<file path="src/rtl/d16_fetch_pkg.sv">
// Shared definitions for the d16 instruction fetch sequencer.
package d16_fetch_pkg;

    localparam int unsigned D16_AW = 16;
    localparam int unsigned D16_DW = 16;
    localparam logic [15:0] D16_RESET_PC = 16'h0000;

    typedef enum logic [1:0] {
        D16_FETCH_IDLE = 2'd0,
        D16_FETCH_REQ  = 2'd1,
        D16_FETCH_DROP = 2'd2
    } fetch_state_e;

endpackage

</file>
<file path="src/rtl/d16_fetch_fifo.sv">
// Small shift-register fetch queue; the head lives in entry 0 so head/head_valid come straight from flops.
module d16_fetch_fifo #(
    parameter int unsigned W     = 32,
    parameter int unsigned DEPTH = 2
) (
    input  logic                            clk,
    input  logic                            rst,
    input  logic                            push,
    input  logic                            pop,
    input  logic                            clr,
    input  logic [W-1:0]                    din,
    output logic [$clog2(DEPTH+1)-1:0]      count_c,
    output logic [W-1:0]                    head,
    output logic                            head_valid
);

    localparam int unsigned CW = $clog2(DEPTH + 1);

    logic [DEPTH-1:0][W-1:0] mem_q, mem_d;
    logic [DEPTH-1:0]        vld_q, vld_d;
    logic                    pop_eff;
    logic [CW-1:0]           wr_idx;

    // Valid entries are always contiguous from slot 0.
    always_comb begin
        count_c = '0;
        for (int i = 0; i < int'(DEPTH); i++) begin
            count_c = count_c + CW'(vld_q[i]);
        end
    end

    assign pop_eff = pop & vld_q[0];
    assign wr_idx  = count_c - CW'(pop_eff);

    // Clear wins; otherwise shift out the head first, then append at the freed tail.
    always_comb begin
        mem_d = mem_q;
        vld_d = vld_q;
        if (clr) begin
            vld_d = '0;
        end else begin
            if (pop_eff) begin
                for (int i = 0; i < int'(DEPTH) - 1; i++) begin
                    mem_d[i] = mem_q[i+1];
                    vld_d[i] = vld_q[i+1];
                end
                vld_d[DEPTH-1] = 1'b0;
            end
            if (push) begin
                for (int i = 0; i < int'(DEPTH); i++) begin
                    if (CW'(i) == wr_idx) begin
                        mem_d[i] = din;
                        vld_d[i] = 1'b1;
                    end
                end
            end
        end
    end

    always_ff @(posedge clk or posedge rst) begin
        if (rst) begin
            mem_q <= '0;
            vld_q <= '0;
        end else begin
            mem_q <= mem_d;
            vld_q <= vld_d;
        end
    end

    assign head       = mem_q[0];
    assign head_valid = vld_q[0];

endmodule

</file>
<file path="src/rtl/d16_fetch.sv">
// d16 instruction fetch sequencer: owns the fetch PC, one outstanding bus read, redirect/flush handling.
module d16_fetch
    import d16_fetch_pkg::*;
#(
    parameter int unsigned    AW       = D16_AW,
    parameter int unsigned    DW       = D16_DW,
    parameter logic [AW-1:0]  RESET_PC = AW'(D16_RESET_PC),
    parameter int unsigned    DEPTH    = 2
) (
    input  logic          sys_clk,
    input  logic          sys_rst,
    input  logic          jmp_load,
    input  logic [AW-1:0] jmp_addr,
    output logic [AW-1:0] im_addr,
    output logic          im_req,
    input  logic          im_ack,
    input  logic [DW-1:0] im_data,
    output logic [DW-1:0] ir,
    output logic [AW-1:0] ir_pc,
    output logic          ir_valid,
    input  logic          ir_ready,
    output logic          flush
);

    localparam int unsigned CW = $clog2(DEPTH + 1);

    fetch_state_e     state_q, state_d;
    logic [AW-1:0]    fpc_q, fpc_d;
    logic [AW-1:0]    addr_q, addr_d;
    logic             req_q;
    logic             flush_q;

    logic             push_c;
    logic             pop_c;
    logic [CW-1:0]    count_c;
    logic [CW-1:0]    cnt_after_pop_c;
    logic             room_c;
    logic [AW+DW-1:0] head_c;

    assign pop_c           = ir_valid & ir_ready;
    assign cnt_after_pop_c = count_c - CW'(pop_c);
    assign room_c          = cnt_after_pop_c < CW'(DEPTH);

    // Next-state, next fetch PC and next bus address.
    always_comb begin
        state_d = state_q;
        fpc_d   = fpc_q;
        addr_d  = addr_q;
        push_c  = 1'b0;
        unique case (state_q)
            D16_FETCH_IDLE: begin
                if (jmp_load) begin
                    fpc_d   = jmp_addr;
                    addr_d  = jmp_addr;
                    state_d = D16_FETCH_REQ;
                end else if (room_c) begin
                    addr_d  = fpc_q;
                    state_d = D16_FETCH_REQ;
                end
            end
            D16_FETCH_REQ: begin
                if (jmp_load) begin
                    fpc_d = jmp_addr;
                    if (im_ack) begin
                        addr_d = jmp_addr;
                    end else begin
                        state_d = D16_FETCH_DROP;
                    end
                end else if (im_ack) begin
                    push_c  = 1'b1;
                    fpc_d   = fpc_q + AW'(1);
                    addr_d  = fpc_q + AW'(1);
                    state_d = (cnt_after_pop_c < CW'(DEPTH - 1)) ? D16_FETCH_REQ : D16_FETCH_IDLE;
                end
            end
            D16_FETCH_DROP: begin
                if (jmp_load) begin
                    fpc_d = jmp_addr;
                end
                if (im_ack) begin
                    addr_d  = jmp_load ? jmp_addr : fpc_q;
                    state_d = D16_FETCH_REQ;
                end
            end
            default: state_d = D16_FETCH_IDLE;
        endcase
    end

    always_ff @(posedge sys_clk or posedge sys_rst) begin
        if (sys_rst) begin
            state_q <= D16_FETCH_IDLE;
            fpc_q   <= RESET_PC;
            addr_q  <= RESET_PC;
            req_q   <= 1'b0;
            flush_q <= 1'b0;
        end else begin
            state_q <= state_d;
            fpc_q   <= fpc_d;
            addr_q  <= addr_d;
            req_q   <= (state_d != D16_FETCH_IDLE);
            flush_q <= jmp_load;
        end
    end

    d16_fetch_fifo #(
        .W     (AW + DW),
        .DEPTH (DEPTH)
    ) u_fifo (
        .clk        (sys_clk),
        .rst        (sys_rst),
        .push       (push_c),
        .pop        (pop_c),
        .clr        (jmp_load),
        .din        ({fpc_q, im_data}),
        .count_c    (count_c),
        .head       (head_c),
        .head_valid (ir_valid)
    );

    assign im_addr = addr_q;
    assign im_req  = req_q;
    assign flush   = flush_q;
    assign ir      = head_c[DW-1:0];
    assign ir_pc   = head_c[AW+DW-1:DW];

endmodule

</file>
<file path="config.mk">
export PLATFORM = asap7
export DESIGN_NAME = d16_fetch
export DESIGN_NICKNAME = d
export VERILOG_FILES = /design/src/rtl/d16_fetch_pkg.sv /design/src/rtl/d16_fetch_fifo.sv /design/src/rtl/d16_fetch.sv
export SDC_FILE = /design/constraint.sdc
export NUM_CORES = 1
export LEC_CHECK = 0
export BUFFER_PORTS_ARGS = -buffer_cell BUFx2_ASAP7_75t_R
export CORE_UTILIZATION = 60
export CORNER = TC
export CTS_CLUSTER_SIZE = 40
export DETAILED_ROUTE_END_ITERATION = 10
export HOLD_SLACK_MARGIN = 8.0
export PLACE_DENSITY = 0.84
export SYNTH_ARGS = -nofsm -noshare
export SYNTH_HDL_FRONTEND = slang
export SYNTH_SLANG_ARGS = --single-unit
</file>
<file path="constraint.sdc">
# times in ps, capacitances in fF
create_clock -name sys_clk -period 641 [get_ports sys_clk]
set_input_delay 32.05 -clock sys_clk [delete_from_list [all_inputs] [get_ports sys_clk]]
set_output_delay 32.05 -clock sys_clk [all_outputs]
set_load 2 [all_outputs]
</file>
# --- Yosys cells after proc, flatten, opt, wreduce, memory -nomap -nowiden ---
# Cells that the tools add are included.
# Widths: inputs -> output; s select.
totals:
  regBits: 102
  wordCells: 62
  input_bits: 37
  out_inout_bits: 51
classes:
  reduce_logical: 9
  n_lt_le_gt_ge: 2
  addsub: 4
  bitwise: 3
  muxes: 29
  eq_ne: 7
ops:
  columns: ["cell", "count"]
  rows:
  - ["$mux 16", 8]
  - ["$mux 32", 3]
  - ["$pmux 16 s3", 1]
  - ["$pmux 16 s2", 1]
  - ["$mux 2", 9]
  - ["$add 16x1->16 const B", 1]
  - ["$mux 1", 6]
  - ["$ne 3x3->1 const B", 2]
  - ["$pmux 2 s3", 1]
  - ["$logic_not 2->1", 2]
  - ["$ne 2x2->1 const B", 2]
  - ["$reduce_and 4->1", 1]
  - ["$reduce_bool 2->1", 2]
  - ["$sub 2x1->2", 2]
  - ["$reduce_and 3->1", 1]
  - ["$reduce_bool 3->1", 1]
  - ["$add 1x1->2", 1]
  - ["$and 1x1->1", 2]
  - ["$eq 1x2->1 const A", 1]
  - ["$eq 2x1->1 const B", 1]
  - ["$eq 2x2->1 const B", 1]
  - ["$lt 2x1->1 const B", 1]
  - ["$lt 2x2->1 const B", 1]
  - ["$reduce_and 2->1", 1]
  - ["2 further kinds", 2]

# --- Longest topological paths before layout ---
# Gate-level depths: netlist of the first run.
depth:
  depth_word: 8
  mapped_depth: 8
  ltp_nobuf: 5

# --- Modules after synthesis ---
# Synthesis of the first run repeated with hierarchy kept, for this count alone.
unflattened:
  hier_cells: 637
  area_unflattened_um2: 86.139
by_module_without_submodules:
  columns: ["module", "area_per_inst_um2", "n_inst", "cells_per_inst", "seq_area_each_um2"]
  rows:
  - ["d16_fetch_fifo", 50.913, 1, 367, 25.019]
  - ["d16_fetch", 35.225, 1, 270, 13.647]

# --- Worst setup path before layout of the first run ---
# OpenSTA, ideal clock, no wires.
synth_timing:
  path_kind: "register -> register"
  start: "register fpc_q[7]"
  end: "register addr_q[15], in the netlist im_addr[15]"
  period_less_slack_ps: 347.6
  stages_incl_launch_ff: 7
  setup_time_ps: 28.0
  required_ps: 613.0
  arrival_ps: 319.6
  setup_slack_ps: 293.4
  n_path_buf: 1
  cell_sequence: "DFFASRHQNx1 > BUFx6f > OR4x1 > OR5x1 > OR5x1 > OA211x2 > OAI22x1"
synth_between:
  elab_chain_cells: 4
synth_lines:
  columns: ["element", "line", "text"]
  rows:
  - ["from (decl)", "d16_fetch.sv:28", "logic [AW-1:0] fpc_q, fpc_d;"]
  - ["from (signal assigned)", "d16_fetch.sv:98", "fpc_q <= fpc_d;"]
  - ["$add 16x1->16", "d16_fetch.sv:72", "addr_d = fpc_q + AW'(1);"]
  - ["$mux 16", "d16_fetch.sv:69", "end else if (im_ack) begin"]
  - ["$mux 16", "d16_fetch.sv:62", "if (jmp_load) begin"]
  - ["$pmux 16 s3", "d16_fetch.sv:50", "unique case (state_q)"]
  - ["to (signal assigned)", "d16_fetch.sv:99", "addr_q <= addr_d;"]
  - ["to (decl)", "d16_fetch.sv:29", "logic [AW-1:0] addr_q, addr_d;"]
# No other way between the ends. The select of a mux whose other input is x is not followed.
# A chain may end at the register's enable or synchronous reset.

# --- Final worst setup path of the first run ---
layout_timing:
  start: "register state_q[1]"
  end: "register u_fifo.mem_q, in the netlist u_fifo.head[0]"
layout_between:
  elab_chain_cells: 3
layout_lines:
  columns: ["element", "line", "text"]
  rows:
  - ["from (decl)", "d16_fetch.sv:27", "fetch_state_e state_q, state_d;"]
  - ["from (signal assigned)", "d16_fetch.sv:97", "state_q <= state_d;"]
  - ["$eq 2x1->1", "d16_fetch.sv:50", null]
  - ["$mux 1", "d16_fetch.sv:50", null]
  - ["$mux 32", "d16_fetch_fifo.sv:49", "if (push) begin"]
  - ["to (signal assigned)", "d16_fetch_fifo.sv:65", "mem_q <= mem_d;"]
  - ["to (decl)", "d16_fetch_fifo.sv:19", "logic [DEPTH-1:0][W-1:0] mem_q, mem_d;"]
# No other way between the ends.

==> results of run 1 <==
==> cell usage in the layout, fill, tap and decap left out <==
master,count
AND2x2,14
AND3x1,10
AND5x1,1
AO21x1,20
AO221x1,1
AO22x1,1
AOI21x1,25
AOI22x1,5
BUFx10,3
BUFx2,139
BUFx3,6
BUFx4,9
BUFx8,1
DFFASRHQNx1,102
INVx1,67
INVx3,3
NAND2x1,63
NAND3x1,3
NOR2x1,3
NOR3x1,2
OA211x2,9
OA21x2,58
OA22x2,17
OAI21x1,9
OAI22x1,38
OR2x2,7
OR3x1,16
OR4x1,9
OR5x1,4
TIEHIx1,102
XNOR2x2,4
XOR2x2,1
==> registers in the layout, indices dropped and copies added, names as in the netlist <==
register / cells
flush: 1
u_fifo.head: 32
state_q: 2
im_addr: 16
u_fifo.mem_q: 32
u_fifo.vld_q: 2
fpc_q: 16
im_req: 1
==> metal layers <==
layer	vias up	track usage (%)
M1	2136	-
M5	0	3.18
M6	0	0
M3	425	22.3
M2	3264	24.7
M4	48	2.92
M7	-	0
==> cell families after synthesis <==
group	Yosys count	synth area share, %
compound gates	183	26.5
xor+xnor	5	0.980
buf+inv	141	10.2
flops	102	47.3
other cells	1	0.0535
simple gates	132	14.9
==> what timing repair did <==
item,in CTS,in global routing
hold buffers,49,2
hold endpoints to repair,95,9
resized for setup,0,0
endpoints found under the setup margin,0,0
==> area by class of cell <==
cell class	instances	area, sq um	share of cell area [%]
Tap cell	84	2.45	2.56
Clock inverter	2	0.146	0.152
Sequential cell	102	38.7	40.4
Clock buffer	14	1.65	1.72
Tie cell	102	4.46	4.66
Timing Repair Buffer	144	10.7	11.2
Inverter	68	3.00	3.14
Multi-Input combinational cell	320	34.7	36.2
==> report_power, final <==
| part | leakage [uW] | switching [uW] | internal (uW) | total (uW) |
|---|---|---|---|---|
| Combinational | 0.0430 | 183 | 184 | 367 |
| Clock | 0.00222 | 60.0 | 47.9 | 108 |
| Sequential | 0.0187 | 89.1 | 318 | 407 |
==> through the flow <==
| step | setup slack (ps) | instance area, sq um |
|---|---|---|
| after floorplan | 293 | 86.2 |
| after global placement | 207 | 90.1 |
| after detailed placement | 198 | 90.1 |
| after CTS | 195 | 95.4 |
| after global routing | 175 | 95.8 |
| final | 192 | 95.8 |
==> cells in the mapped netlist (5+ instances only) <==
| cell type | n | area share [%] |
|---|---|---|
| DFFASRHQNx1 | 102 | 47 |
| BUFx2 | 71 | 6.3 |
| INVx1 | 68 | 3.6 |
| NAND2x1 | 63 | 6.7 |
| OA21x2 | 58 | 7.2 |
| OAI22x1 | 38 | 6.8 |
| AOI21x1 | 25 | 3.6 |
| AO21x1 | 20 | 2.1 |
| OA22x2 | 17 | 3.0 |
| OR3x1 | 16 | 1.7 |
| AND2x2 | 14 | 1.5 |
| AND3x1 | 10 | 1.1 |
| OA211x2 | 9 | 1.3 |
| OAI21x1 | 9 | 1.3 |
| OR4x1 | 9 | 1.1 |
| OR2x2 | 7 | 0.75 |
| AOI22x1 | 5 | 0.89 |
==> path summary, 6_finish.rpt <==
path	startpoint	end	slack, ps	cells past startpoint
worst max-delay path	state_q[1]$_DFF_PP0_	u_fifo.head[0]$_DFFE_PP0N_	192	5
worst min-delay path	ir_ready	u_fifo.vld_q[0]$_DFF_PP0_	15	4
worst max register to register	state_q[1]$_DFF_PP0_	u_fifo.head[0]$_DFFE_PP0N_	192	5
worst min register to register	u_fifo.head[8]$_DFFE_PP0N_	u_fifo.head[8]$_DFFE_PP0N_	56	1
max in group asynchronous	sys_rst	im_addr[9]$_DFFE_PP0P_	467	5
min in group asynchronous	sys_rst	u_fifo.head[5]$_DFFE_PP0N_	26	4
==> critical path: stages (launching register included) <==
cell	delay, ps
DFFASRHQNx1	89
INVx1	43
OR5x1	100
NAND2x1	137
OA21x2	51
OAI22x1	12
==> run summary, run 1 <==
Final Hold Viols: 0
kind of critical path: reg2reg
# DRC: 0
CP endpoint kind: flip-flop
unrepaired setup endpoints after global routing: no
DP HPWL: 1100 microns
PwrDens: 9200 nW/um^2
fin util: 72.8%
DR vias/cell: 7.03
Post-CTS Setup Bufs: 0
Max Used Layer: M5
nets@finish: 784
Least-Margin Pin Slew: 234 ps
number of distinct library cells after synthesis: 29
Avg WL per Cell: 1.93 microns
worst-skew pair later-pin latency: 66 ps
sequential share of the synthesized area: 47.3%
area grow syn2layout: 17.1%
Routed Wire Length: 1620 microns
CTS buffer count: 9
Crit Path Max Fanout: 32
Final setup viols: 0
share of cells above drive strength 1: 36.0%
top_reg_cell synth: DFFASRHQNx1
WL M2: 561 microns
Final Max Tran Viols: 0
initial drt markers: 130
setup tns final: 0 ps
M4 wire length: 197 microns
io pins: 88
Die Y: 13.7 microns
CTS HTree Levels: 3
I/O Buffers: 87
Rows: 42
effective utilization at floorplan: 62.1%
M3 wire length: 810 microns
number of global-route vias before repair: 5486
Worst-path clk slew: 29 ps
TritonCTS clock tree: done
skew final: 5.26 ps
Leak: 0.0639 uW
global-route wire length before repair: 2580 microns
GR Overflow Total: 0
Pwr Total: 881 uW
fmax: 2230 MHz
fin crit share: 70.0%
Total Die Area: 187 sq um
status: completed
core box area: 132 sq um
vias after detailed routing: 5873
Slew HR: 27.0%
fillcell total: 654
syn_area_per_cell: 0.145 sq um
placed insts: 768
CTS Buffer Depth: 2
fin crit period: 449 ps
ANT cells: 0
#FFs+latches synth: 102
gr usage total: 10.8%
CP arrival: 505 ps
Yosys warning count: 1
crit start category: flip-flop
Final ANT Viol Nets: 0
TritonRoute pass-1 iters: 4
Hold WC Path Type: in2reg
Synth Cell Area: 81.8 sq um
Min Hold Slack: 15.3 ps
final cell count without fillers: 836
Max-cap violations: 0
Max rail drop VDD: 3.58 mV
RD Place Congestion: 0.548
DIE WIDTH: 13.7 microns
largest net degree at the start of global routing: 60
Num Clock Sinks: 102
CTS Root Cell: BUFx4
asr flop ratio synth: 100%
WP data required: 698 ps
cells after synthesis: 564
No activity file was read; power rests on OpenSTA's default activity.
==> run 2, diff against run 1 <==
--- a/config.mk
+++ b/config.mk
@@ -6,12 +6,12 @@
 export NUM_CORES = 1
 export LEC_CHECK = 0
 export BUFFER_PORTS_ARGS = -buffer_cell BUFx2_ASAP7_75t_R
-export CORE_UTILIZATION = 60
+export CORE_UTILIZATION = 58
 export CORNER = TC
 export CTS_CLUSTER_SIZE = 40
 export DETAILED_ROUTE_END_ITERATION = 10
 export HOLD_SLACK_MARGIN = 8.0
-export PLACE_DENSITY = 0.84
+export PLACE_DENSITY = 0.82
 export SYNTH_ARGS = -nofsm -noshare
 export SYNTH_HDL_FRONTEND = slang
 export SYNTH_SLANG_ARGS = --single-unit
==> constraint.sdc (replaced) <==
# times in ps, capacitances in fF
create_clock -name sys_clk -period 420 [get_ports sys_clk]
set_input_delay 21 -clock sys_clk [delete_from_list [all_inputs] [get_ports sys_clk]]
set_output_delay 21 -clock sys_clk [all_outputs]
set_load 2 [all_outputs]
==> run 2 against run 1 <==
- total power grew 53%
- combinational power grew 58%
- clock skew shrank 0.52 ps
- critical path depth is the same
- sequential cell count is the same
- fmax grew 22%
- design area grew 2.6%
==> run summary, run 2 (synthesis gave the netlist of run 1 again) <==
status: completed (unchanged)
Avg WL per Cell: 1.86 microns (was 1.93 microns)
Hold WC Path Type: in2reg (unchanged)
kind of critical path: reg2reg (unchanged)
initial drt markers: 187 (was 130)
fillcell total: 678 (was 654)
unrepaired setup endpoints after global routing: no (unchanged)
WL M2: 597 microns (was 561 microns)
largest net degree at the start of global routing: 65 (was 60)
M4 wire length: 172 microns (was 197 microns)
WP data required: 465 ps (was 698 ps)
Post-CTS Setup Bufs: 0 (unchanged)
Routed Wire Length: 1620 microns (about the same)
fin crit period: 367 ps (was 449 ps)
fmax: 2720 MHz (was 2230 MHz)
gr usage total: 10.2% (was 10.8%)
Die Y: 13.9 microns (was 13.7 microns)
Pwr Total: 1350 uW (was 881 uW)
Crit Path Max Fanout: 7 (was 32)
fin crit share: 87.5% (was 70.0%)
nets@finish: 816 (was 784)
CP Cell Sequence: OR4x1 > OR5x1 > OR5x1 > OA211x2 > OAI22x1 (was INVx1 > OR5x1 > NAND2x1 > OA21x2 > OAI22x1)
vias after detailed routing: 6005 (was 5873)
design area: 98.2 sq um (was 95.8 sq um)
CP arrival: 412 ps (was 505 ps)
Total Die Area: 193 sq um (was 187 sq um)
CTS Buffer Depth: 2 (unchanged)
DIE WIDTH: 13.9 microns (was 13.7 microns)
GR Overflow Total: 0 (unchanged)
crit start category: flip-flop (unchanged)
Final setup viols: 0 (unchanged)
I/O Buffers: 87 (unchanged)
TritonRoute pass-1 iters: 4 (unchanged)
Final Max Tran Viols: 0 (unchanged)
global-route wire length before repair: 2600 microns (was 2580 microns)
Max rail drop VDD: 5.85 mV (was 3.58 mV)
CTS Root Cell: BUFx4 (unchanged)
M3 wire length: 796 microns (was 810 microns)
Max-cap violations: 0 (unchanged)
CTS HTree Levels: 3 (unchanged)
# DRC: 0 (unchanged)
CP endpoint kind: flip-flop (unchanged)
share of cells above drive strength 1: 38.6% (was 36.0%)
setup tns final: 0 ps (unchanged)
Rows: 43 (was 42)
worst-skew pair later-pin latency: 66 ps (about the same)
Least-Margin Pin Slew: 212 ps (was 234 ps)
commonest non-fill, non-tap cell in the layout: BUFx2 (unchanged)
effective utilization at floorplan: 59.6% (was 62.1%)
Worst-path clk slew: 29 ps (about the same)
skew final: 4.74 ps (was 5.26 ps)
Slew HR: 33.7% (was 27.0%)
DP HPWL: 1100 microns (about the same)
TritonCTS clock tree: done (unchanged)
DR vias/cell: 6.90 (was 7.03)
Final ANT Viol Nets: 0 (unchanged)
Num Clock Sinks: 102 (unchanged)
RD Place Congestion: 0.558 (was 0.548)
placed inst area: 91.1 sq um (was 90.1 sq um)
CP max-delay cell: DFFASRHQNx1 (was NAND2x1)
most frequent cells in the layout: BUFx2, DFFASRHQNx1, TIEHIx1 (unchanged)
ANT cells: 0 (unchanged)
core box area: 137 sq um (was 132 sq um)
io pins: 88 (unchanged)
Final Hold Viols: 0 (unchanged)
area grow syn2layout: 20.1% (was 17.1%)
Leak: 0.0669 uW (was 0.0639 uW)
critical path's largest stage delay: 84 ps (was 137 ps)
PwrDens: 13800 nW/um^2 (was 9200 nW/um^2)
number of global-route vias before repair: 5474 (was 5486)
cell mode on critical path: OR5x1
CTS buffer count: 9 (unchanged)
[run 2: changes by cell type in the layout (fill, tap and decap cells not counted), sizes merged]
cell / before / now
INV: 70 / 73
BUF: 158 / 187
[run 2: worst max-delay path: cells and delay by family, from the launching register on]
family	cells	cell delay, ps
simple gates	3	196
compound gates	2	65
flops	1	84
[run 2: per-layer routing]
metal	global-route usage (%)	up-vias	part of all wire [%]
M3	20.1	426	49
M7	0	-	0
M2	24.3	3331	37
M4	2.77	48	11
M6	0	0	0
M1	-	2200	-
M5	3.15	0	3.1
[run 2: where the power goes]
part | switching [uW] | total (uW) | internal (uW)
combinational | 289 | 581 | 292
clock | 95.5 | 157 | 61.8
sequential | 129 | 614 | 485
[run 2: final timing paths]
check | from | end | slack (ps) | cells past startpoint
setup / recovery | fpc_q[6]$_DFFE_PP0P_ | im_addr[15]$_DFFE_PP0P_ | 53 | 5
min in group asynchronous | sys_rst | u_fifo.head[0]$_DFFE_PP0N_ | 20 | 4
hold reg to reg | u_fifo.head[13]$_DFFE_PP0N_ | u_fifo.head[13]$_DFFE_PP0N_ | 56 | 1
hold / removal | im_data[8] | u_fifo.mem_q[40]$_DFFE_PP0P_ | 12 | 4
max in group asynchronous | sys_rst | u_fifo.mem_q[33]$_DFFE_PP0P_ | 266 | 5
setup reg to reg | fpc_q[6]$_DFFE_PP0P_ | im_addr[15]$_DFFE_PP0P_ | 53 | 5
[run 2: what timing repair did]
| item | in CTS | in global routing |
|---|---|---|
| endpoints found under the setup margin | 0 | 0 |
| endpoints found under the hold margin | 135 | 14 |
| gates resized for setup | 0 | 0 |
| hold buffers | 63 | 12 |
[run 2: cell type report]
cell class	instances	area (sq um)	area share (%)
tie	102	4.46	4.54
multi-input combinational	320	34.7	35.3
tap	86	2.51	2.55
clock buffer	11	1.30	1.32
timing repair buffer	176	13.2	13.5
clock inverter	5	0.379	0.386
sequential	102	38.7	39.4
inverter	68	3.00	3.06
[run 2: through the flow]
| stage | setup slack, ps | cells | utilization [%] | hold WS [ps] |
|---|---|---|---|---|
| final | 52.6 | 870 | 71.6 | 11.8 |
| after global routing | 43.8 | 870 | 71.6 | 8.22 |
| after CTS | 54.6 | 858 | 70.9 | 8.13 |
| after detailed placement | 61.7 | 779 | 66.3 | 50.8 |
| after global placement | 67.3 | 779 | 66.3 | 50.7 |
| after floorplan | 72.4 | 665 | - | 10.6 |
==> run 3, diff against run 2 <==
==> constraint.sdc (replaced) <==
# times in ps, capacitances in fF
create_clock -name sys_clk -period 400 [get_ports sys_clk]
set_input_delay 20 -clock sys_clk [delete_from_list [all_inputs] [get_ports sys_clk]]
set_output_delay 20 -clock sys_clk [all_outputs]
set_load 2 [all_outputs]
==> run 3 against run 2 <==
- via count barely moved
- fmax is 5.5% higher
- hold slack got worse by 2.2 ps
- largest cell class unchanged
==> run summary, run 3 (synthesis gave the netlist of run 1 again) <==
Leak: 0.0681 uW (was 0.0669 uW)
Final ANT Viol Nets: 0 (unchanged)
Final setup viols: 0 (unchanged)
TritonCTS clock tree: done (unchanged)
initial drt markers: 129 (was 187)
nets@finish: 823 (was 816)
gr usage total: 10.4% (was 10.2%)
Min Hold Slack: 9.53 ps (was 11.8 ps)
effective utilization at floorplan: 59.6% (unchanged)
vias after detailed routing: 6006 (was 6005)
Final Max Tran Viols: 0 (unchanged)
WP data required: 450 ps (was 465 ps)
ANT cells: 0 (unchanged)
Num Clock Sinks: 102 (unchanged)
area grow syn2layout: 20.9% (was 20.1%)
M4 wire length: 179 microns (was 172 microns)
critical path's largest stage delay: 89 ps (was 84 ps)
crit start category: flip-flop (unchanged)
placed inst area: 91.6 sq um (was 91.1 sq um)
Worst Setup SP: state_q[1]$_DFF_PP0_ (was fpc_q[6]$_DFFE_PP0P_)
FF/Latch Area: 38.7 sq um (unchanged)
Max rail drop VDD: 5.28 mV (was 5.85 mV)
CP Cell Sequence: INVx1 > OR4x1 > OR2x2 > BUFx6f > NAND2x1 > OA21x2 > BUFx2 (was OR4x1 > OR5x1 > OR5x1 > OA211x2 > OAI22x1)
global-route wire length before repair: 2640 microns (was 2600 microns)
setup tns final: 0 ps (unchanged)
Slew HR: 37.1% (was 33.7%)
GR Overflow Total: 0 (unchanged)
core box area: 137 sq um (unchanged)
Rows: 43 (unchanged)
fmax: 2870 MHz (was 2720 MHz)
CP endpoint kind: flip-flop (unchanged)
worst-skew pair later-pin latency: 66 ps (about the same)
placed insts: 784 (was 779)
TritonRoute pass-1 iters: 4 (unchanged)
Least-Margin Pin Slew: 201 ps (was 212 ps)
number of global-route vias before repair: 5611 (was 5474)
most frequent cells in the layout: BUFx2, DFFASRHQNx1, TIEHIx1 (unchanged)
fin crit share: 87.1% (was 87.5%)
kind of critical path: reg2reg (unchanged)
CTS HTree Levels: 3 (unchanged)
# DRC: 0 (unchanged)
largest net degree at the start of global routing: 65 (unchanged)
PwrDens: 14500 nW/um^2 (was 13800 nW/um^2)
fin crit period: 348 ps (was 367 ps)
Max-cap violations: 0 (unchanged)
Total Die Area: 193 sq um (unchanged)
multi-input logic area: 34.7 sq um (unchanged)
share of cells above drive strength 1: 39.2% (was 38.6%)
design area: 98.9 sq um (was 98.2 sq um)
RR Startpoint: state_q[1]$_DFF_PP0_ (was fpc_q[6]$_DFFE_PP0P_)
DR vias/cell: 6.85 (was 6.90)
M3 wire length: 817 microns (was 796 microns)
skew final: 4.49 ps (was 4.74 ps)
CP max-delay cell: DFFASRHQNx1 (unchanged)
commonest non-fill, non-tap cell in the layout: BUFx2 (unchanged)
DP HPWL: 1130 microns (was 1100 microns)
Crit Path Max Fanout: 29 (was 7)
CTS Root Cell: BUFx4 (unchanged)
Avg WL per Cell: 1.86 microns (about the same)
io pins: 88 (unchanged)
Worst-path clk slew: 30 ps (was 29 ps)
fillcell total: 683 (was 678)
CP top delay family: simple AND/OR/NAND/NOR gates (unchanged)
WL M2: 582 microns (was 597 microns)
I/O Buffers: 87 (unchanged)
Hold WC Path Type: in2async (was in2reg)
unrepaired setup endpoints after global routing: no (unchanged)
Max Used Layer: M5 (unchanged)
CP arrival: 398 ps (was 412 ps)
CTS buffer count: 9 (unchanged)
status: completed (unchanged)
min setup slack post-route: 51.7 ps (was 52.6 ps)
Buf/Inv on CP: 3 (was 0)
Final Hold Viols: 0 (unchanged)
Place WS: 63.5 ps (was 61.7 ps)
RD Place Congestion: 0.539 (was 0.558)
CTS Buffer Depth: 2 (unchanged)
DIE WIDTH: 13.9 microns (unchanged)
final cell count without fillers: 877 (was 870)
Die Y: 13.9 microns (unchanged)
Routed Wire Length: 1630 microns (was 1620 microns)
[run 3: cell type report]
cell class	instances	share of cell area (%)
flip-flops and latches	102	39.1
multi-input cells	320	35.1
well taps	86	2.54
clock buffers	11	1.21
inverters	68	3.04
clock inverters	5	0.398
tie cells	102	4.51
repair buffers	183	14.1
[run 3: repair_timing]
action | CTS | global route
hold buffers | 72 | 5
gates resized for setup | 0 | 0
setup buffers | 0 | 0
endpoints found under the hold margin | 127 | 6
[run 3: final timing paths]
kind | to | slack [ps] | cells after the start
setup reg to reg | u_fifo.mem_q[34]$_DFFE_PP0P_ | 52 | 7
setup / recovery | u_fifo.mem_q[34]$_DFFE_PP0P_ | 52 | 7
min in group sys_clk | fpc_q[5]$_DFFE_PP0P_ | 10 | 5
max in group asynchronous | state_q[0]$_DFF_PP0_ | 269 | 4
hold / removal | u_fifo.head[5]$_DFFE_PP0N_ | 10 | 3
hold reg to reg | u_fifo.head[29]$_DFFE_PP0N_ | 56 | 1
[run 3: power breakdown]
part | internal (uW) | switching (uW)
clock network | 59.2 | 102
registers | 509 | 131
logic | 320 | 311
total | 889 | 544
[run 3: stage by stage]
step | power, uW | utilization [%]
global placement | 1240 | 66.8
detailed placement | 1250 | 66.8
global route | 1480 | 72.0
floorplan | 1150 | -
finish | 1430 | 72.0
CTS | 1430 | 71.7
[run 3: per-layer routing]
metal	GRT usage, %	up-vias
M1	-	2214
M2	24.1	3314
M3	21.1	423
M4	2.50	55
M5	3.21	0
M6	0	0
M7	0	-
[run 3: worst min-delay path, delay by kind of cell]
family | cells | cell delay, ps
buf+inv | 3 | 97
